===== src/rtl/dram_init_seq_mc_if.sv =====
// Command port between the init sequencer and the DRAM command arbiter.
interface dram_init_seq_mc_if #(
  parameter int unsigned NUM_CH = 2
);
  localparam int unsigned CH_W = (NUM_CH > 1) ? $clog2(NUM_CH) : 1;

  logic            cmd_valid;
  logic            cmd_ready;
  logic [4:0]      cmd_type;
  logic [CH_W-1:0] cmd_ch;
  logic [31:0]     cmd_data;

  // Sequencer side drives the command, arbiter side returns ready.
  modport master (output cmd_valid, output cmd_type, output cmd_ch, output cmd_data,
                  input  cmd_ready);
  modport slave  (input  cmd_valid, input  cmd_type, input  cmd_ch, input  cmd_data,
                  output cmd_ready);
endinterface


===== src/rtl/dram_init_seq_mc.sv =====
// Multi-channel, table-driven DDR5 init sequencer: powerup, NOP, precharge,
// ZQ calibration, mode-register writes and CKE enable over one shared
// valid/ready command port, with abort, stall timeout and channel mask.
module dram_init_seq_mc #(
  parameter int unsigned NUM_CH      = 2,
  parameter int unsigned NUM_MR      = 8,
  parameter int unsigned TIMER_W     = 16,
  parameter int unsigned T_POWERUP   = 10000,
  parameter int unsigned T_NOP       = 20,
  parameter int unsigned T_PRE       = 20,
  parameter int unsigned T_ZQ        = 128,
  parameter int unsigned T_MRD       = 16,
  parameter int unsigned T_CKE       = 16,
  parameter int unsigned CMD_TIMEOUT = 1024,
  localparam int unsigned MR_W       = (NUM_MR > 1) ? $clog2(NUM_MR) : 1
) (
  input  logic              clk,
  input  logic              rst,
  input  logic              start,
  input  logic              abort,
  input  logic [NUM_CH-1:0] ch_mask,
  input  logic              mr_we,
  input  logic [MR_W-1:0]   mr_waddr,
  input  logic [15:0]       mr_wdata,
  output logic              busy,
  output logic              done,
  output logic              error,
  output logic [3:0]        state_o,
  dram_init_seq_mc_if.master cmd_if
);

  localparam int unsigned CH_W    = (NUM_CH > 1) ? $clog2(NUM_CH) : 1;
  localparam int unsigned STALL_W = (CMD_TIMEOUT > 1) ? $clog2(CMD_TIMEOUT + 1) : 1;
  localparam bit          TIMEOUT_EN = (CMD_TIMEOUT != 0);

  localparam logic [STALL_W-1:0] STALL_LAST =
    STALL_W'((CMD_TIMEOUT == 0) ? 0 : CMD_TIMEOUT - 1);

  localparam logic [TIMER_W-1:0] LD_POWERUP = TIMER_W'(T_POWERUP - 1);
  localparam logic [TIMER_W-1:0] LD_NOP     = TIMER_W'(T_NOP - 1);
  localparam logic [TIMER_W-1:0] LD_PRE     = TIMER_W'(T_PRE - 1);
  localparam logic [TIMER_W-1:0] LD_ZQ      = TIMER_W'(T_ZQ - 1);
  localparam logic [TIMER_W-1:0] LD_MRD     = TIMER_W'(T_MRD - 1);
  localparam logic [TIMER_W-1:0] LD_CKE     = TIMER_W'(T_CKE - 1);

  localparam logic [MR_W-1:0] MR_LAST = MR_W'(NUM_MR - 1);

  localparam logic [4:0] CMD_PRE = 5'd1;
  localparam logic [4:0] CMD_ZQ  = 5'd2;
  localparam logic [4:0] CMD_MRW = 5'd3;
  localparam logic [4:0] CMD_CKE = 5'd4;

  typedef enum logic [3:0] {
    IDLE     = 4'd0,
    POWERUP  = 4'd1,
    NOP      = 4'd2,
    PRE_CMD  = 4'd3,
    PRE_WAIT = 4'd4,
    ZQ_CMD   = 4'd5,
    ZQ_WAIT  = 4'd6,
    MR_CMD   = 4'd7,
    MR_WAIT  = 4'd8,
    CKE_CMD  = 4'd9,
    CKE_WAIT = 4'd10,
    COMPLETE = 4'd11,
    ERROR    = 4'd12
  } state_t;

  state_t              state_q,     state_d;
  logic [TIMER_W-1:0]  timer_q,     timer_d;
  logic [STALL_W-1:0]  stall_q,     stall_d;
  logic [MR_W-1:0]     mr_idx_q,    mr_idx_d;
  logic [NUM_CH-1:0]   mask_q,      mask_d;
  logic                cmd_valid_q, cmd_valid_d;
  logic [4:0]          cmd_type_q,  cmd_type_d;
  logic [CH_W-1:0]     cmd_ch_q,    cmd_ch_d;
  logic [31:0]         cmd_data_q,  cmd_data_d;
  logic                busy_q,      busy_d;
  logic                done_q,      done_d;
  logic                error_q,     error_d;

  logic [15:0]         mr_table_q [NUM_MR];

  logic [CH_W-1:0]     first_ch;
  logic [CH_W-1:0]     next_ch;
  logic                has_next;
  logic                timer_zero;
  logic [TIMER_W-1:0]  timer_dec;
  logic [MR_W-1:0]     mr_idx_inc;
  logic [31:0]         mrw_first_data;
  logic [31:0]         mrw_next_data;

  // Lowest enabled channel, and the next enabled channel above the current one.
  always_comb begin
    first_ch = '0;
    next_ch  = '0;
    has_next = 1'b0;
    for (int c = int'(NUM_CH) - 1; c >= 0; c--) begin
      if (mask_q[c]) begin
        first_ch = CH_W'(c);
        if (c > int'(cmd_ch_q)) begin
          next_ch  = CH_W'(c);
          has_next = 1'b1;
        end
      end
    end
  end

  // Shared timer and MRW payload helpers.
  always_comb begin
    timer_zero     = (timer_q == '0);
    timer_dec      = timer_q - TIMER_W'(1);
    mr_idx_inc     = mr_idx_q + MR_W'(1);
    mrw_first_data = {16'h0000, mr_table_q[0]};
    mrw_next_data  = {8'h00, 8'(mr_idx_inc), mr_table_q[mr_idx_inc]};
  end

  // Next-state and next-output logic for the sequencer.
  always_comb begin
    state_d     = state_q;
    timer_d     = timer_q;
    stall_d     = stall_q;
    mr_idx_d    = mr_idx_q;
    mask_d      = mask_q;
    cmd_valid_d = cmd_valid_q;
    cmd_type_d  = cmd_type_q;
    cmd_ch_d    = cmd_ch_q;
    cmd_data_d  = cmd_data_q;

    if (abort) begin
      state_d     = IDLE;
      timer_d     = '0;
      stall_d     = '0;
      mr_idx_d    = '0;
      cmd_valid_d = 1'b0;
      cmd_type_d  = '0;
      cmd_ch_d    = '0;
      cmd_data_d  = '0;
    end else begin
      unique case (state_q)
        IDLE, COMPLETE, ERROR: begin
          if (start) begin
            mask_d = ch_mask;
            if (ch_mask == '0) begin
              state_d = ERROR;
            end else begin
              state_d = POWERUP;
              timer_d = LD_POWERUP;
            end
          end
        end

        POWERUP: begin
          if (timer_zero) begin
            state_d = NOP;
            timer_d = LD_NOP;
          end else begin
            timer_d = timer_dec;
          end
        end

        NOP: begin
          if (timer_zero) begin
            state_d     = PRE_CMD;
            cmd_valid_d = 1'b1;
            cmd_type_d  = CMD_PRE;
            cmd_ch_d    = first_ch;
            cmd_data_d  = '0;
          end else begin
            timer_d = timer_dec;
          end
        end

        PRE_CMD, ZQ_CMD, MR_CMD, CKE_CMD: begin
          if (cmd_valid_q && cmd_if.cmd_ready) begin
            stall_d = '0;
            if (has_next) begin
              cmd_ch_d = next_ch;
            end else begin
              cmd_valid_d = 1'b0;
              cmd_type_d  = '0;
              cmd_ch_d    = '0;
              cmd_data_d  = '0;
              case (state_q)
                PRE_CMD: begin state_d = PRE_WAIT; timer_d = LD_PRE; end
                ZQ_CMD:  begin state_d = ZQ_WAIT;  timer_d = LD_ZQ;  end
                MR_CMD:  begin state_d = MR_WAIT;  timer_d = LD_MRD; end
                default: begin state_d = CKE_WAIT; timer_d = LD_CKE; end
              endcase
            end
          end else if (TIMEOUT_EN && (stall_q == STALL_LAST)) begin
            state_d     = ERROR;
            stall_d     = '0;
            cmd_valid_d = 1'b0;
            cmd_type_d  = '0;
            cmd_ch_d    = '0;
            cmd_data_d  = '0;
          end else begin
            stall_d = stall_q + STALL_W'(1);
          end
        end

        PRE_WAIT: begin
          if (timer_zero) begin
            state_d     = ZQ_CMD;
            cmd_valid_d = 1'b1;
            cmd_type_d  = CMD_ZQ;
            cmd_ch_d    = first_ch;
            cmd_data_d  = '0;
          end else begin
            timer_d = timer_dec;
          end
        end

        ZQ_WAIT: begin
          if (timer_zero) begin
            state_d     = MR_CMD;
            mr_idx_d    = '0;
            cmd_valid_d = 1'b1;
            cmd_type_d  = CMD_MRW;
            cmd_ch_d    = first_ch;
            cmd_data_d  = mrw_first_data;
          end else begin
            timer_d = timer_dec;
          end
        end

        MR_WAIT: begin
          if (timer_zero) begin
            cmd_valid_d = 1'b1;
            cmd_ch_d    = first_ch;
            if (mr_idx_q == MR_LAST) begin
              state_d    = CKE_CMD;
              cmd_type_d = CMD_CKE;
              cmd_data_d = 32'h0000_0001;
            end else begin
              state_d    = MR_CMD;
              mr_idx_d   = mr_idx_inc;
              cmd_type_d = CMD_MRW;
              cmd_data_d = mrw_next_data;
            end
          end else begin
            timer_d = timer_dec;
          end
        end

        CKE_WAIT: begin
          if (timer_zero) begin
            state_d = COMPLETE;
          end else begin
            timer_d = timer_dec;
          end
        end

        default: state_d = IDLE;
      endcase
    end

    busy_d  = !((state_d == IDLE) || (state_d == COMPLETE) || (state_d == ERROR));
    done_d  = (state_d == COMPLETE);
    error_d = (state_d == ERROR);
  end

  // State and output registers.
  always_ff @(posedge clk) begin
    if (rst) begin
      state_q     <= IDLE;
      timer_q     <= '0;
      stall_q     <= '0;
      mr_idx_q    <= '0;
      mask_q      <= '0;
      cmd_valid_q <= 1'b0;
      cmd_type_q  <= '0;
      cmd_ch_q    <= '0;
      cmd_data_q  <= '0;
      busy_q      <= 1'b0;
      done_q      <= 1'b0;
      error_q     <= 1'b0;
    end else begin
      state_q     <= state_d;
      timer_q     <= timer_d;
      stall_q     <= stall_d;
      mr_idx_q    <= mr_idx_d;
      mask_q      <= mask_d;
      cmd_valid_q <= cmd_valid_d;
      cmd_type_q  <= cmd_type_d;
      cmd_ch_q    <= cmd_ch_d;
      cmd_data_q  <= cmd_data_d;
      busy_q      <= busy_d;
      done_q      <= done_d;
      error_q     <= error_d;
    end
  end

  // Mode-register table; writes are locked out while a sequence is running.
  always_ff @(posedge clk) begin
    if (rst) begin
      for (int i = 0; i < int'(NUM_MR); i++) begin
        mr_table_q[i] <= '0;
      end
    end else if (mr_we && !busy_q) begin
      mr_table_q[mr_waddr] <= mr_wdata;
    end
  end

  assign busy             = busy_q;
  assign done             = done_q;
  assign error            = error_q;
  assign state_o          = state_q;
  assign cmd_if.cmd_valid = cmd_valid_q;
  assign cmd_if.cmd_type  = cmd_type_q;
  assign cmd_if.cmd_ch    = cmd_ch_q;
  assign cmd_if.cmd_data  = cmd_data_q;

endmodule


===== src/flat_wrapper.sv =====
// flat-port wrapper written by rule: the top's interface ports become plain ports
module dram_init_seq_mc_flat 
#(
  parameter int unsigned NUM_CH      = 2,
  parameter int unsigned NUM_MR      = 8,
  parameter int unsigned TIMER_W     = 16,
  parameter int unsigned T_POWERUP   = 10000,
  parameter int unsigned T_NOP       = 20,
  parameter int unsigned T_PRE       = 20,
  parameter int unsigned T_ZQ        = 128,
  parameter int unsigned T_MRD       = 16,
  parameter int unsigned T_CKE       = 16,
  parameter int unsigned CMD_TIMEOUT = 1024,
  localparam int unsigned MR_W       = (NUM_MR > 1) ? $clog2(NUM_MR) : 1
)
  (clk, rst, start, abort, ch_mask, mr_we, mr_waddr, mr_wdata, busy, done, error, state_o, cmd_if_cmd_valid, cmd_if_cmd_type, cmd_if_cmd_ch, cmd_if_cmd_data, cmd_if_cmd_ready);
  dram_init_seq_mc_if #(.NUM_CH(NUM_CH)) cmd_if_i ();
  input  logic clk;
  input  logic rst;
  input  logic start;
  input  logic abort;
  input  logic [NUM_CH-1:0] ch_mask;
  input  logic mr_we;
  input  logic [MR_W-1:0] mr_waddr;
  input  logic [15:0] mr_wdata;
  output logic busy;
  output logic done;
  output logic error;
  output logic [3:0] state_o;
  output wire logic [$bits(cmd_if_i.cmd_valid)-1:0] cmd_if_cmd_valid;
  output wire logic [$bits(cmd_if_i.cmd_type)-1:0] cmd_if_cmd_type;
  output wire logic [$bits(cmd_if_i.cmd_ch)-1:0] cmd_if_cmd_ch;
  output wire logic [$bits(cmd_if_i.cmd_data)-1:0] cmd_if_cmd_data;
  input wire logic [$bits(cmd_if_i.cmd_ready)-1:0] cmd_if_cmd_ready;
  assign cmd_if_cmd_valid = cmd_if_i.cmd_valid;
  assign cmd_if_cmd_type = cmd_if_i.cmd_type;
  assign cmd_if_cmd_ch = cmd_if_i.cmd_ch;
  assign cmd_if_cmd_data = cmd_if_i.cmd_data;
  assign cmd_if_i.cmd_ready = cmd_if_cmd_ready;
  dram_init_seq_mc #(.NUM_CH(NUM_CH), .NUM_MR(NUM_MR), .TIMER_W(TIMER_W), .T_POWERUP(T_POWERUP), .T_NOP(T_NOP), .T_PRE(T_PRE), .T_ZQ(T_ZQ), .T_MRD(T_MRD), .T_CKE(T_CKE), .CMD_TIMEOUT(CMD_TIMEOUT)) u_core (.clk(clk), .rst(rst), .start(start), .abort(abort), .ch_mask(ch_mask), .mr_we(mr_we), .mr_waddr(mr_waddr), .mr_wdata(mr_wdata), .busy(busy), .done(done), .error(error), .state_o(state_o), .cmd_if(cmd_if_i));
endmodule

===== config.mk =====
export PLATFORM = ihp-sg13g2
export DESIGN_NAME = dram_init_seq_mc_flat
export DESIGN_NICKNAME = d
export VERILOG_FILES = /design/src/rtl/dram_init_seq_mc_if.sv /design/src/rtl/dram_init_seq_mc.sv /design/src/flat_wrapper.sv
export SDC_FILE = /design/constraint.sdc
export NUM_CORES = 1
export LEC_CHECK = 0
export ABC_AREA = 1
export BUFFER_PORTS_ARGS = -buffer_cell sg13g2_buf_1
export CORE_UTILIZATION = 65
export CTS_BUF_LIST = sg13g2_buf_8
export DETAILED_ROUTE_END_ITERATION = 6
export GPL_TIMING_DRIVEN = 0
export HOLD_SLACK_MARGIN = 0.08
export PLACE_DENSITY_LB_ADDON = 0.15
export SLEW_MARGIN = 0
export SYNTH_ARGS = -nofsm -noshare
export SYNTH_HDL_FRONTEND = slang
export SYNTH_SLANG_ARGS = --single-unit

===== constraint.sdc =====
create_clock -name clk -period 6.25 [get_ports clk]
set_clock_uncertainty 0.2 [all_clocks]
set_input_delay 0.9375 -clock clk [delete_from_list [all_inputs] [get_ports clk]]
set_output_delay 0.9375 -clock clk [all_outputs]
set_load 0.03 [all_outputs]

Word level (Yosys, flattened, before mapping)
Memory sizes are Yosys's and may differ from the RTL's.
Cells that the tools add are included.
W data, S select, Z words.
- word-level logic and storage cells: 144
- bits of input ports: 27
- register bits: 78
- memories: 1
- bits in writable memories: 128
- output and inout bits: 46
- memories (memory ; depth ; width ; rd ports ; clocked after Yosys merged registers in ; write ports ; RTL line ; RTL):
    u_core.mr_table_q ; 8 ; 16 ; 2 ; 0 ; 8 ; dram_init_seq_mc.sv:82 ; logic [15:0] mr_table_q [NUM_MR];
- multiplexer cells: 67
- add/subtract/negate cells: 3
- equality and inequality tests: 30
- bitwise operators: 1
- order comparisons: 1
- reductions and logical operators: 29
- operators with widths (kind ; count):
    $mux W32 ; 6
    $pmux W32 S4 ; 1
    $mux W16 ; 7
    $pmux W16 S4 ; 1
    $mux W4 ; 13
    $mux W5 ; 7
    $pmux W4 S8 ; 1
    $eq A4 B4 Y1 const B ; 7
    $pmux W5 S5 ; 1
    $mux W11 ; 2
    $mux W19 ; 1
    $mux W1 ; 17
    $eq A4 B3 Y1 const B ; 4
    $logic_not A16 Y1 ; 1
    $reduce_or A16 Y1 ; 1
    $sub A16 B1 Y16 const B ; 1
    $mux W3 ; 5
    $ne A2 B1 Y1 const B ; 7
    $pmux W7 S2 ; 1
    $pmux W4 S3 ; 1
    $reduce_and A6 Y1 ; 2
    $add A11 B1 Y11 const B ; 1
    $eq A11 B10 Y1 const B ; 1
    $ne A2 B2 Y1 const B ; 5
    other kinds (25) ; 37

Depth between registers and ports, before layout
Gate-level depths: netlist of run 1.
- depth after elaboration: 11
- gate-level depth with buffers: 18

Worst setup path after synthesis of run 1
OpenSTA, ideal clock, no wires.
- path kind: input to register
- from: in cmd_if_cmd_ready
- to: reg u_core.busy_q, in the netlist u_core.busy
- stages: 11
- setup slack: 4149 ps
- arrival time: 1784 ps
- path through: nand2_1 -> inv_1 -> nor2_1 -> buf_2 -> o21ai_1 -> nand3_1 -> nor3_1 -> nand2_1 -> nor2_1 -> nand3_1 -> nor2b_1
- longest elaborated chain between the ends: 8
- elaborated cells between the ends (all ways): 10
- those cells by class: eq/ne: 2; mux: 3; reduce/logical: 5
- RTL lines (item ; RTL line ; RTL):
    start: declaration ; flat_wrapper.sv:34 ; input wire logic [$bits(cmd_if_i.cmd_ready)-1:0] cmd_if_cmd_ready;
    $logic_and A1 B1 Y1 (*) ; dram_init_seq_mc.sv:175 ; if (cmd_valid_q && cmd_if.cmd_ready) begin
    $mux W4 (*) ; dram_init_seq_mc.sv:175 ;
    $pmux W4 S8 (*) ; dram_init_seq_mc.sv:140 ; unique case (state_q)
    $mux W4 (*) ; dram_init_seq_mc.sv:130 ; if (abort) begin
    $eq A4 B4 Y1 or $logic_not A4 Y1 (tied branches) ; dram_init_seq_mc.sv:259 ; busy_d = !((state_d == IDLE) || (state_d == COMPLETE) || (state_d == ERROR));
    $logic_or A1 B1 Y1 ; dram_init_seq_mc.sv:259 ;
    $logic_or A1 B1 Y1 (*) ; dram_init_seq_mc.sv:259 ;
    $logic_not A1 Y1 (*) ; dram_init_seq_mc.sv:259 ;
    end signal: assignment ; dram_init_seq_mc.sv:289 ; busy_q <= busy_d;
    end: declaration ; dram_init_seq_mc.sv:78 ; logic busy_q, busy_d;
Mark *: on every way between the ends. The rest lies on a longest branch, timed or not.
A chain may end at the register's enable or synchronous reset.

Worst setup path after layout of run 1
- from: reg u_core.timer_q[0]
- to: reg u_core.timer_q[11]
- longest elaborated chain between the ends: 3
- elaborated cells between the ends (all ways): 7
- those cells by class: add/sub: 1; eq/ne: 1; mux: 3; reduce/logical: 2
- RTL lines (item ; RTL line ; RTL):
    start: declaration ; dram_init_seq_mc.sv:70 ; logic [TIMER_W-1:0] timer_q, timer_d;
    start signal: assignment ; dram_init_seq_mc.sv:281 ; timer_q <= timer_d;
    $sub A16 B1 Y16 or $logic_not A16 Y1 (tied branches) ; dram_init_seq_mc.sv:112, dram_init_seq_mc.sv:111 ;
    $mux W16 (tied with other cells) ; dram_init_seq_mc.sv:154 ; if (timer_zero) begin
    $pmux W16 S4 or $reduce_and A6 Y1 (tied branches) ; n/a ;
Parallel ways exist; a longest one is shown, timed or not. The select of a mux whose other input is x is not followed.

==> impl.org, run 1 <==
** Status
- Status :: finished with violations
- The final reports fail on max-fanout violations.

** Place
- Count of input and output buffers :: 56
- Detailed placement HPWL :: 27.7 mm
- Gpl congestion :: 0.521

** Clocking
- H-tree lvl count :: 5
- Worst-path clk slew :: 0.03 ns
- Total of hold buffers inserted after clock tree synthesis :: 0
- Clock latency of the later-clocked register in the worst-skew pair :: between 0.3 and 0.4 ns
- Post-CTS repair changed the size of 0 cells.
- TritonCTS built the clock tree.
- CTS placed an instance of buf_8 at the clock tree root.
- In this run the deepest clock path goes through 3 buffers.
- TritonCTS created 49 clock buffers.
- Once the clock tree was built, the setup fixing pass inserted 0 buffers.
- Number of clock sinks :: around 190

** Route
- Count of unresolved DRC violations after routing :: 0
- First-pass iteration count of the detailed router :: 5
- The count of nets left with antenna violations once routing finished came out at 0.
- The final route contains 8,551 vias.
- Routed vias/inst :: 6.10
- Metal4 Wirelength :: 3.15 mm
- Metal2 layer wirelength in the final routing :: 18.2 mm
- After detailed routing, the total wire length is around 37 mm.
- The first routing iteration left ~790 violations.
- Mean routed wirelength per cell :: between 20 and 30 um
- In the detailed route, the total length drawn on Metal3 is 15.4 mm.

** Setup path
- Required time of the worst setup path :: 6.22 ns
- Of all nets on the critical path, the largest fanout is 8.
- For the worst setup path, the data arrival time is 2.93 ns.
- Critical Path Slowest Stage Cell :: nand4_1
- In this run the critical register-to-register path is captured at u_core.timer_q[11].
- The worst register-to-register path begins at u_core.timer_q[0].
- Start point of the critical path :: u_core.timer_q[0]
- The critical path goes through nor2_2 > nand3_1 > nor3_2 > nand3_1 > nor3_2 > nand3_1 > nor3_2 > nand4_1 > nand2_2 > buf_8 > buf_1 > buf_8 > buf_1 > nor2_1 > nor3_1.
- STA classifies the critical path endpoint as a flip-flop.
- The critical path in this run is classified as flip-flop to flip-flop.
- The critical path contains buffers and inverters numbering 4 combined.
- Worst path max stage delay :: ~0.29 ns
- The number of cells on the worst reg-to-reg path is 15.
- On the critical path the largest part of the delay comes from simple AND/OR/NAND/NOR gates.
- FF-to-FF setup slack :: 3.29 ns
- Startpoint class of the critical path :: flip-flop

** STA
- Setup repair after global routing left no endpoint under its margin.
- In this run the tightest slew margin relative to its limit is 78.8%.
- Setup tns final :: 0 ns
- Setup violations remaining at the end of the flow were counted as 0.
- The worst path in the final design needs a cycle of 2.96 ns, including I/O delays and setup.
- Final hold violation count :: 0
- The final max-slew violation count came to 0.
- Timing would allow up to around 340 MHz.
- In the finished design, the share of the clock period the worst path needs comes to 47.3%.
- At the pin with the least slew margin, the transition time is 0.532 ns.
- Pins over their fanout limit :: 1

** Cells and area
- Antenna diodes :: 0
- Nets@finish :: 1,429
- Leaving out fill and tap cells, the most frequent cell in the layout is nand2_1.
- In the layout the commonest cells are nand2_1 (202), dfrbpq_1 (191), tiehi (191).
- From synthesis to final layout, the design area changed by 20.2%.
- Share of final-layout standard cells stronger than drive strength 1 :: 5.42%

** GRT
- Entering global routing, the biggest net connects 17 pins.
- Antenna violations before repair :: 0
- Gr usage total :: around 13%
- Global-route wire length before repair :: 56.0 mm
- Number of global-route vias before repair :: 8,246
- Final global-route overflow total :: 0

** Pwr
- Share of power burned in combinational logic :: 6.5%
- After layout, the design draws a total of 2.82 mW.
- For this design the ratio of total power to cell area is 141 nW/um^2.
- Per report_power, the clock group accounts for 32.8% of the total.
- Switching share of power :: 17.4%
- In this run the power spent charging and discharging nets is 0.489 mW.
- In this run the static leakage power is 404 nW.
- Fraction of power consumed by sequential logic :: 60.7%
- Internal power comes to 2.33 mW.
- Worst ir drop on vdd :: 1570 uV

** Floorplan
- Initial cell density of the core :: 67.4%
- Width of the die :: 195 um
- Pin placement for this block handled 73 I/O pins.
- Number of rows created at floorplan :: 41
- The core region is 24,700 um^2.
- Inserted tap cell count :: 0
- Die Y :: between 150 and 200 um
- Die outline area :: 38,000 um^2

** Min path
- Worst Hold End :: u_core.mr_table_q[4][14]
- HP Class :: flip-flop to flip-flop
- The worst hold path passes through 2 cells.
- Startpoint of the most critical hold path :: u_core.mr_table_q[4][14]

** Logic synthesis
- After synthesis the cells add up to 16,700 um^2.
- Yosys top cell area share :: 56.2%
- Fraction of the yosys area taken by sequential cells :: 56.2%
- Seq cells post-synth :: 191
- Cell type contributing the most total cell area after synthesis :: dfrbpq_1
- Synthesis instantiated 33 different standard cells from the library.
- YS warnings :: 1
- Top flip-flop cell by instance count after synthesis :: dfrbpq_1
- Average cell area after synthesis :: 15.9 um^2
- Counting every instance in the synthesized netlist gives 1,048.
- Yosys attributes the largest share of cell area to dfrbpq_1 (56%), o21ai_1 (9.4%), nand2_1 (8.8%).

** Run
- Max-cap violations :: 0
==> worst min-delay path: stages, from the launching register on <==
cell,delay [ns]
dfrbpq_1,0.18
nand2_1,0.04
o21ai_1,0.04
==> cells in the mapped netlist, types with 2 or more instances <==
master and number:
nand2_1 202, dfrbpq_1 191, o21ai_1 173, inv_1 92, a21oi_1 76, nor2_1 62, buf_1 57, a22oi_1 46
a221oi_1 24, nor2b_1 23, nand3_1 22, nor3_1 17, nand2b_1 9, nand4_1 9, buf_8 6, nor3_2 4
and2_1 3, buf_4 3, nand2_2 3, nor2_2 3, nor4_1 3, xnor2_1 3, xor2_1 3, a21o_1 2
buf_2 2, inv_2 2, nor2b_2 2
==> metal layers <==
| layer | share of wire (%) | GRT usage (%) |
|---|---|---|
| Metal2 | 50 | 32.6 |
| Metal3 | 42 | 18.6 |
| Metal4 | 8.6 | 1.25 |
| Metal5 | 0.087 | 0 |
==> registers in the layout (all words and copies together), names as in the netlist, 2 cells and up <==
name                    flops
u_core.cmd_if.cmd_data     19
u_core.cmd_if.cmd_type      3
u_core.mask_q               2
u_core.mr_idx_q             3
u_core.mr_table_q         128
u_core.stall_q             11
u_core.state_o              4
u_core.timer_q             16
==> kinds of logic after synthesis <==
kind of cell / share of synthesized area, %
DFF: 56.2
other: 0.0872
and+or+nand+nor: 17.5
buffers and inverters: 6.80
xor gates and xnor gates: 0.523
AOI/OAI and AO/OA: 18.9
==> power groups by stage <==
stage / combinational (mW) / clock (mW) / sequential (mW)
6_report: 0.184 / 0.923 / 1.71
5_1_grt: 0.201 / 0.969 / 1.71
4_1_cts: 0.178 / 0.921 / 1.71
3_5_place_dp: 0.177 / 0 / 1.72
3_3_place_gp: 0.166 / 0 / 1.72
2_1_floorplan: 0.121 / 0 / 1.73
==> through the flow <==
step	cells	area, um^2	hold WS, ns	utilization (%)	worst slack [ns]
3_5_place_dp	1351	18900	0.0796	76.3	3.39
3_3_place_gp	1308	18500	0.0748	75.1	3.57
6_report	1401	20000	0.0874	81.0	3.29
5_1_grt	1401	20000	0.102	81.0	3.09
4_1_cts	1401	20000	0.0883	81.0	3.34
2_1_floorplan	1252	18100	0.0587	-	4.15
==> area by class of cell <==
class	instances	area, um^2
Timing Repair Buffer	99	719
Buffer	68	617
Clock buffer	49	1160
Sequential cell	191	9360
Clock inverter	1	5.44
Inverter	94	515
Tie cell	206	1500
Multi-Input combinational cell	693	6150
Fill cell	998	4680
==> worst max path at each step <==
stage / depth (start not counted) / end
after floorplan: 11 / u_core.busy
after detailed placement: 15 / u_core.timer_q[11]
after global placement: 11 / u_core.cmd_if.cmd_data[1]
after global routing: 15 / u_core.timer_q[11]
after CTS: 15 / u_core.timer_q[11]
final: 15 / u_core.timer_q[11]
Note: power is estimated with default switching activity, not from simulation.
==> inputs of run 2 (changes only) <==
--- a/config.mk
+++ b/config.mk
@@ -7,7 +7,7 @@
 export LEC_CHECK = 0
 export ABC_AREA = 1
 export BUFFER_PORTS_ARGS = -buffer_cell sg13g2_buf_1
-export CORE_UTILIZATION = 65
+export CORE_UTILIZATION = 61
 export CTS_BUF_LIST = sg13g2_buf_8
 export DETAILED_ROUTE_END_ITERATION = 6
 export GPL_TIMING_DRIVEN = 0
==> constraint.sdc (replaced) <==
create_clock -name clk -period 2.9 [get_ports clk]
set_clock_uncertainty 0.2 [all_clocks]
set_input_delay 0.435 -clock clk [delete_from_list [all_inputs] [get_ports clk]]
set_output_delay 0.435 -clock clk [all_outputs]
set_load 0.03 [all_outputs]
==> run 2 against run 1 <==
Effect of this change: the run still ends with max-fanout violations unresolved; via count shrank 1.8%; total power grew 120%; register-to-register slack lost 3.1 ns; flip-flop and latch count is the same; utilization shrank 6.0 points; sequential power grew 120%; critical endpoint unchanged; largest cell class unchanged.
==> impl.org, run 2 (synthesis gave the netlist of run 1 again) <==
** STA
- Setup repair after global routing missed its margin :: yes
- Pin slew with the least headroom to its limit :: 0.376 ns (-0.156 ns)
- The number of failing setup endpoints in the final timing report came to 0 (unchanged).
- The count of endpoints failing hold in the final timing report is 0 (unchanged).
- The minimum hold slack came to 0.0826 ns (-0.00480 ns).
- Final max-slew violation count :: 0 (unchanged)
- Max-Slew Margin vs Limit :: 85.0% (+6.2 points)
- The number of max-fanout violations in the final report was 1 (unchanged).
- The fraction of the cycle the final worst path needs is 95.0% (+48 points).
- Top achievable clock speed :: 363 MHz (+7.4%)
- The time the worst path needs with I/O delays and setup is 2.75 ns (-0.205 ns).

** Clocking
- The clock net sink count came to 191 (unchanged).
- The hold buffer count at cts is 0 (unchanged).
- The number of CTS-inserted buffers was 49 (unchanged).
- The count of H-tree levels built during CTS was 5 (unchanged).
- TritonCTS built the clock tree.
- The cell sitting at the root of the clock tree is a buf_8.
- Worst-path clk slew :: 0.03 ns (about the same)
- The clock insertion delay at the later pin of the skew report is 0.31 ns (about the same).
- The worst-case clock buffer depth is 3 (unchanged).

** Setup path
- The critical path's largest stage delay was 0.23 ns (-0.06 ns).
- The worst reg-to-reg setup slack came to 0.15 ns (-3.15 ns).
- The endpoint identified for the worst register-to-register timing path is u_core.timer_q[11].
- CP Capture Type :: flip-flop
- Walking the worst path, the cells encountered are nor2_2 > nand3_1 > nor3_2 > nand3_1 > nor3_2 > nand3_1 > nor3_2 > nand4_1 > nand2_2 > buf_8 > buf_1 > buf_8 > buf_1 > nor2_1 > nor3_1.
- The setup path with the least slack is of type flip-flop to flip-flop.
- The endpoint required time on the critical path was 2.87 ns (-3.35 ns).
- Number of cells traversed by the worst register-to-register path :: 15 (unchanged)
- Critical Path Slowest Stage Cell :: nor3_2
- The total buffers and inverters traversed by the critical path was 4 (unchanged).
- Start point of the critical path :: u_core.timer_q[0]
- Crit Reg-Reg Startpoint :: u_core.timer_q[0]
- Grouping stages by cell kind, the critical path spends the most delay in simple AND/OR/NAND/NOR gates.
- The largest fanout of any net on the critical path came to 8 (unchanged).
- The worst setup path is launched from a flip-flop.
- Worst endpoint data arrival time :: 2.72 ns (-0.21 ns)

** Floorplan
- Inserted tap cell count :: 0 (unchanged)
- Core Box Area :: 26,800 um^2 (+8.4%)
- The width of the die came to 200 um (+2.6%).
- Ports :: 73 (unchanged)
- Die Y :: 200 um (+2.6%)
- The initial core utilization came to 62.2% (-5.2 points).
- Number of rows created at floorplan :: 43 (+4.9%)
- Die outline area :: 40,100 um^2 (+5.4%)

** Place
- The final weighted congestion in routability-driven placement is 0.487 (-6.6%).
- Count of input and output buffers :: 56 (unchanged)
- Detailed placement HPWL :: 28.0 mm (+0.90%)
- The total placed cells including tap cells was 1,351 (unchanged).

** Min path
- Number of cells on the worst hold path :: 2 (unchanged)
- Worst Hold End :: u_core.cmd_if.cmd_data[18]
- Startpoint of the most critical hold path :: u_core.cmd_if.cmd_data[18]
- HP Class :: flip-flop to flip-flop

** Cells and area
- Max reg flops :: 128 (unchanged)
- Most common cell after layout, fill and taps aside :: nand2_1
- Ranked by flip-flop count, first place goes to u_core.mr_table_q.
- Area growth syn-to-layout :: 20.6%
- Most used cells in the layout excluding fill and tap cells :: nand2_1 (202), dfrbpq_1 (191), tiehi (191)
- The number of nets in the final layout was 1,438 (+0.63%).
- Share of final-layout standard cells stronger than drive strength 1 :: 5.46% (+0.036 points)
- The count of fill cells added during filler insertion came to 1,205 (+21%).
- The number of antenna diodes is 0 (unchanged).
- The final instance count without filler cells is 1,410 (+0.64%).

** Run
- Max-cap violations :: 0 (unchanged)

** GRT
- The first-pass GRT wire length was 56.6 mm (+1.1%).
- Largest net degree at the start of global routing :: 17 (unchanged)
- Number of global-route vias before repair :: 8,347 (+1.2%)
- Antenna violations before repair :: 0 (unchanged)
- Final global-route overflow total :: 0 (unchanged)
- The global-route total usage across every layer was 12.4% (-0.31 points).

** Route
- The amount of wire on Metal3 after detailed routing is 15.4 mm (+0.36%).
- Via total after detailed routing :: 8,398 (-1.8%)
- The count of TritonRoute iterations in the first routing pass was 5 (unchanged).
- Mean routed wirelength per cell :: 26.3 um (+0.25%)
- Count of unresolved DRC violations after routing :: 0 (unchanged)
- The routed via count divided by cell count is 5.96 (-2.4%).
- Metal4 Wirelength :: 2.92 mm (-7.1%)
- Final Routed Wirelength :: 37.1 mm (+0.89%)
- The initial DRC count came to 726 (-7.9%).
- The detailed-routing wirelength on Metal2 is 18.7 mm (+2.8%).
- Count of nets left with antenna violations after detail routing :: 0 (unchanged)

** Pwr
- Switching share of power :: 17.3% (-0.13 points)
- Total power density per cell area :: 302 nW/um^2 (+110%)
- Fraction of power consumed by sequential logic :: 60.7% (about the same)
- Internal :: 5.02 mW (+120%)
- The final total power was 6.07 mW (+120%).
- Share of power burned in combinational logic :: 6.7% (+0.2 points)
- Clock Power Share :: 32.6% (-0.2 points)
- Worst ir drop on vdd :: 8010 uV (+410%)
- The static power due to leakage was 517 nW (+28%).
- NetSw :: 1.05 mW (+110%)

** Status
- Violations in the final reports :: max-fanout violations
- Status :: finished with violations
-- run 2: cell types whose count changed in the layout (fill, tap and decap cells not counted), sizes merged --
| cell | change |
|---|---|
| buf | +9 |
-- run 2: timing repair --
action,CTS,global route
setup buffers,1,8
resized for setup,0,1
endpoints found under the hold margin,0,0
endpoints found under the setup margin,1,26
pin swaps,1,4
gates cloned,0,0
-- run 2: per-stage QoR --
stage / setup slack (ns) / utilization (%) / cell area, um^2 / setup TNS, ns
4_1_cts: 0.0933 / 74.8 / 20000 / 0
3_5_place_dp: 0.0146 / 70.4 / 18900 / 0
3_3_place_gp: 0.110 / 69.3 / 18500 / 0
6_report: 0.146 / 75.0 / 20100 / 0
2_1_floorplan: 0.808 / - / 18100 / 0
5_1_grt: -0.143 / 75.0 / 20100 / -1.04
-- run 2: power by group through the flow --
stage | clock network, mW | registers (mW) | logic [mW]
5_1_grt | 2.10 | 3.69 | 0.452
4_1_cts | 1.99 | 3.68 | 0.384
6_report | 1.98 | 3.68 | 0.408
3_3_place_gp | 0 | 3.71 | 0.360
2_1_floorplan | 0 | 3.72 | 0.262
3_5_place_dp | 0 | 3.71 | 0.381
-- run 2: worst reg2reg max path, stage by stage, from the launching register on --
cell      delay, ns
dfrbpq_1       0.20
nor2_2         0.09
nand3_1        0.17
nor3_2         0.16
nand3_1        0.17
nor3_2         0.17
nand3_1        0.21
nor3_2         0.23
nand4_1        0.20
nand2_2        0.08
buf_8          0.08
buf_1          0.18
buf_8          0.13
buf_1          0.16
nor2_1         0.07
nor3_1         0.11
-- run 2: cell type report --
cell class,count,area [um^2],share of cell area [%]
sequential,191,9360,46.6
multi-input combinational,693,6150,30.6
tie,206,1500,7.44
clock buffer,49,1160,5.76
timing repair buffer,108,784,3.90
buffer,68,617,3.07
inverter,94,515,2.57
clock inverter,1,5.44,0.0271
-- run 2: how the worst max path moves through the flow --
stage,to,slack [ns],depth (start not counted)
floorplan,u_core.cmd_if.cmd_type[2],0.81,16
detailed placement,u_core.timer_q[11],0.01,15
global placement,u_core.cmd_if.cmd_data[1],0.11,11
CTS,u_core.timer_q[11],0.09,15
global route,u_core.timer_q[11],-0.14,15
finish,u_core.timer_q[11],0.15,15
-- run 2: per-layer routing --
layer,up-vias,global-route usage (%),part of all wire [%]
Metal5,-,0,0.046
Metal4,5,0.985,7.9
Metal3,395,18.7,42
Metal2,3775,31.2,50
Metal1,4223,-,-
==> inputs of run 3 (changes only) <==
--- a/config.mk
+++ b/config.mk
@@ -13,6 +13,7 @@
 export GPL_TIMING_DRIVEN = 0
 export HOLD_SLACK_MARGIN = 0.08
 export PLACE_DENSITY_LB_ADDON = 0.15
+export REMOVE_ABC_BUFFERS = 1
 export SLEW_MARGIN = 0
 export SYNTH_ARGS = -nofsm -noshare
 export SYNTH_HDL_FRONTEND = slang
==> run 3 against run 2 <==
Effect of this change: the run still ends with max-fanout violations unresolved; routed wire length increased by 3.4%; utilization decreased by 1.3 points; critical path depth increased by 2; design area decreased by 1.8%; clock power about the same.
==> impl.org, run 3 (synthesis gave the netlist of run 1 again) <==
** Status
- The checks that failed: max-fanout violations.
- The flow ran to the end, but the final reports show violations.

** Cells and area
- The number of nets in the final layout came to 1,404 (-2.4%).
- Count of placed standard cells in the final layout, fillers left out :: 1,376 (-2.4%)
- Register bank with the most flops :: u_core.mr_table_q
- Area growth syn-to-layout :: 18.4%
- Leaving out fill and tap cells, the most frequent cell in the layout is nand2_1.
- Share of final-layout standard cells stronger than drive strength 1 :: 5.23% (-0.23 points)
- The number of antenna diodes is 0 (unchanged).
- Most used cells in the layout excluding fill and tap cells :: nand2_1 (202), dfrbpq_1 (191), tiehi (191)
- Max reg flops :: 128 (unchanged)

** Route
- Count of unresolved DRC violations after routing :: 0 (unchanged)
- Initial DRC Count :: 653 (-10%)
- Routed vias/inst :: 6.10 (+2.5%)
- The mean routed wirelength per cell was 27.9 um (+5.9%).
- The count of TritonRoute iterations in the first routing pass came to 5 (unchanged).
- The total wire length came to 38.3 mm (+3.4%).
- The post-detailed-route count of antenna-violating nets is 0 (unchanged).
- Via total after detailed routing :: 8,400 (+0.024%)

** Floorplan
- Die outline area :: 40,100 um^2 (unchanged)
- Number of rows created at floorplan :: 43 (unchanged)
- Ports :: 73 (unchanged)
- The initial core utilization came to 62.2% (unchanged).
- Die Y :: 200 um (unchanged)
- The core area was 26,800 um^2 (unchanged).
- Width of the die :: 200 um (unchanged)
- Inserted tap cell count :: 0 (unchanged)

** Place
- The half-perimeter wire length of the detailed placement result was 28.1 mm (+0.29%).
- Count of input and output buffers :: 57 (+1.8%)
- Gpl congestion :: 0.465 (-4.4%)
- The total placed cells including tap cells came to 1,318 (-2.4%).

** STA
- Crit path time final :: 2.72 ns (-0.0348 ns)
- Setup repair after global routing missed its margin :: no
- The number of failing setup endpoints in the final timing report was 0 (unchanged).
- Setup tns final :: 0 ns (unchanged)
- The final max-slew violation count is 0 (unchanged).
- Max-Slew Margin vs Limit :: 85.9% (+0.87 points)
- The number of max-fanout violations in the final report is 1 (unchanged).
- Final hold violation count :: 0 (unchanged)
- The fraction of the cycle the final worst path needs came to 93.8% (-1.2 points).
- The peak clock frequency supported by timing is 368 MHz (+1.3%).
- Pin slew with the least headroom to its limit :: 0.354 ns (-0.0218 ns)

** Clocking
- The worst-case clock buffer depth came to 3 (unchanged).
- The hold buffer count at cts is 0 (unchanged).
- TritonCTS built the clock tree.
- Number of buffers created by CTS :: 49 (unchanged)
- The count of H-tree levels built during CTS was 5 (unchanged).
- The clock insertion delay at the later pin of the skew report was 0.31 ns (about the same).
- Worst-path clk slew :: 0.03 ns (about the same)
- Clock tree root buffer cell :: buf_8
- The clock net sink count was 191 (unchanged).

** Setup path
- By instance count, the cell type seen most on the critical path is nand3_1.
- The endpoint required time on the critical path was 2.88 ns (about the same).
- Traced cell by cell, the critical path runs through nor2_2 > nand3_1 > nor3_2 > nand3_1 > nor3_2 > nand3_1 > nor3_2 > nand3_1 > buf_2 > nand2b_2 > nand2_2 > nor2b_2 > buf_2 > buf_2 > inv_2 > o21ai_1 > a21oi_1.
- Worst endpoint data arrival time :: 2.70 ns (-0.02 ns)
- The largest fanout of any net on the critical path was 8 (unchanged).
- On the critical path, the stage with the largest delay is an instance of nor3_2.
- FF-to-FF setup slack :: 0.18 ns (+0.03 ns)
- Startpoint class of the critical path :: flip-flop
- CP Capture Type :: flip-flop
- Gate family responsible for the most delay along the worst path :: simple AND/OR/NAND/NOR gates
- The critical path is of the flip-flop to flip-flop type.
- The total buffers and inverters traversed by the critical path was 4 (unchanged).
- Worst path max stage delay :: 0.21 ns (-0.02 ns)

** Pwr
- Worst ir drop on vdd :: 8560 uV (+6.8%)
- Total power density per cell area :: 307 nW/um^2 (+1.7%)
- The static power due to leakage was 534 nW (+3.3%).

** GRT
- The remaining global-route overflow came to 0 (unchanged).
- The pin count of the biggest net entering global routing is 17 (unchanged).
- Number of global-route vias before repair :: 8,236 (-1.3%)
- Gr usage total :: 12.8% (+0.46 points)
- The first-pass GRT wire length was 57.6 mm (+1.8%).
- Antenna violations before repair :: 0 (unchanged)

** Run
- The count of max-cap constraint violations came to 0 (unchanged).

** Min path
- HP Class :: flip-flop to flip-flop
run 3: changes by cell type in the layout (fill, tap and decap cells not counted):
cell and delta:
buf_4 -3, buf_8 -6, buf_1 -29, buf_2 +4
run 3: timing repair:
item	CTS	global route
setup endpoints to repair	18	20
resized for setup	2	4
cloned	0	0
pin swaps	1	3
setup buffers	2	6
run 3: cell type report:
| cell class | count | area [um^2] |
|---|---|---|
| repair buffers | 142 | 1040 |
| inverters | 94 | 515 |
| fillers | 1249 | 7040 |
| tie cells | 206 | 1500 |
| flip-flops and latches | 191 | 9360 |
| clock buffers | 49 | 1160 |
| multi-input cells | 693 | 6150 |
| clock inverters | 1 | 5.44 |
run 3: worst paths after layout:
check,startpoint,to,cells after the start
max,u_core.timer_q[0],u_core.cmd_if.cmd_data[18],17
min,u_core.stall_q[4],u_core.stall_q[4],1
max reg2reg,u_core.timer_q[0],u_core.cmd_if.cmd_data[18],17
min reg2reg,u_core.stall_q[4],u_core.stall_q[4],1
run 3: layer usage:
layer	track usage (%)	up-vias	share of wire, %	routed length [um]
Metal1	-	4138	-	-
Metal2	30.8	3801	46	17700
Metal3	19.7	447	42	16200
Metal4	2.06	14	11	4360
Metal5	0	-	0.18	69
run 3: where the power goes:
group          internal (mW)  switching [mW]
clock network           1.24           0.762
logic                 0.0986           0.281
registers               3.66          0.0259
total                   4.99            1.07
run 3: worst register-to-register path, stage delays in order, from the launching register on:
cell,delay [ns]
dfrbpq_1,0.20
nor2_2,0.09
nand3_1,0.17
nor3_2,0.16
nand3_1,0.18
nor3_2,0.17
nand3_1,0.17
nor3_2,0.21
nand3_1,0.13
buf_2,0.11
nand2b_2,0.03
nand2_2,0.06
nor2b_2,0.07
buf_2,0.16
buf_2,0.17
inv_2,0.11
o21ai_1,0.13
a21oi_1,0.05
run 3: metrics by stage:
stage | setup WS (ns) | power (mW) | hold slack, ns | utilization (%) | cell area (um^2)
final | 0.181 | 6.06 | 0.0826 | 73.7 | 19700
after floorplan | 0.345 | 3.94 | 0.0589 | - | 17500
after detailed placement | -0.159 | 4.07 | 0.0774 | 69.1 | 18500
after CTS | 0.0381 | 6.05 | 0.0852 | 73.5 | 19700
after global routing | 0.000588 | 6.21 | 0.0948 | 73.7 | 19700
after global placement | -0.453 | 4.04 | 0.0748 | 67.0 | 17900
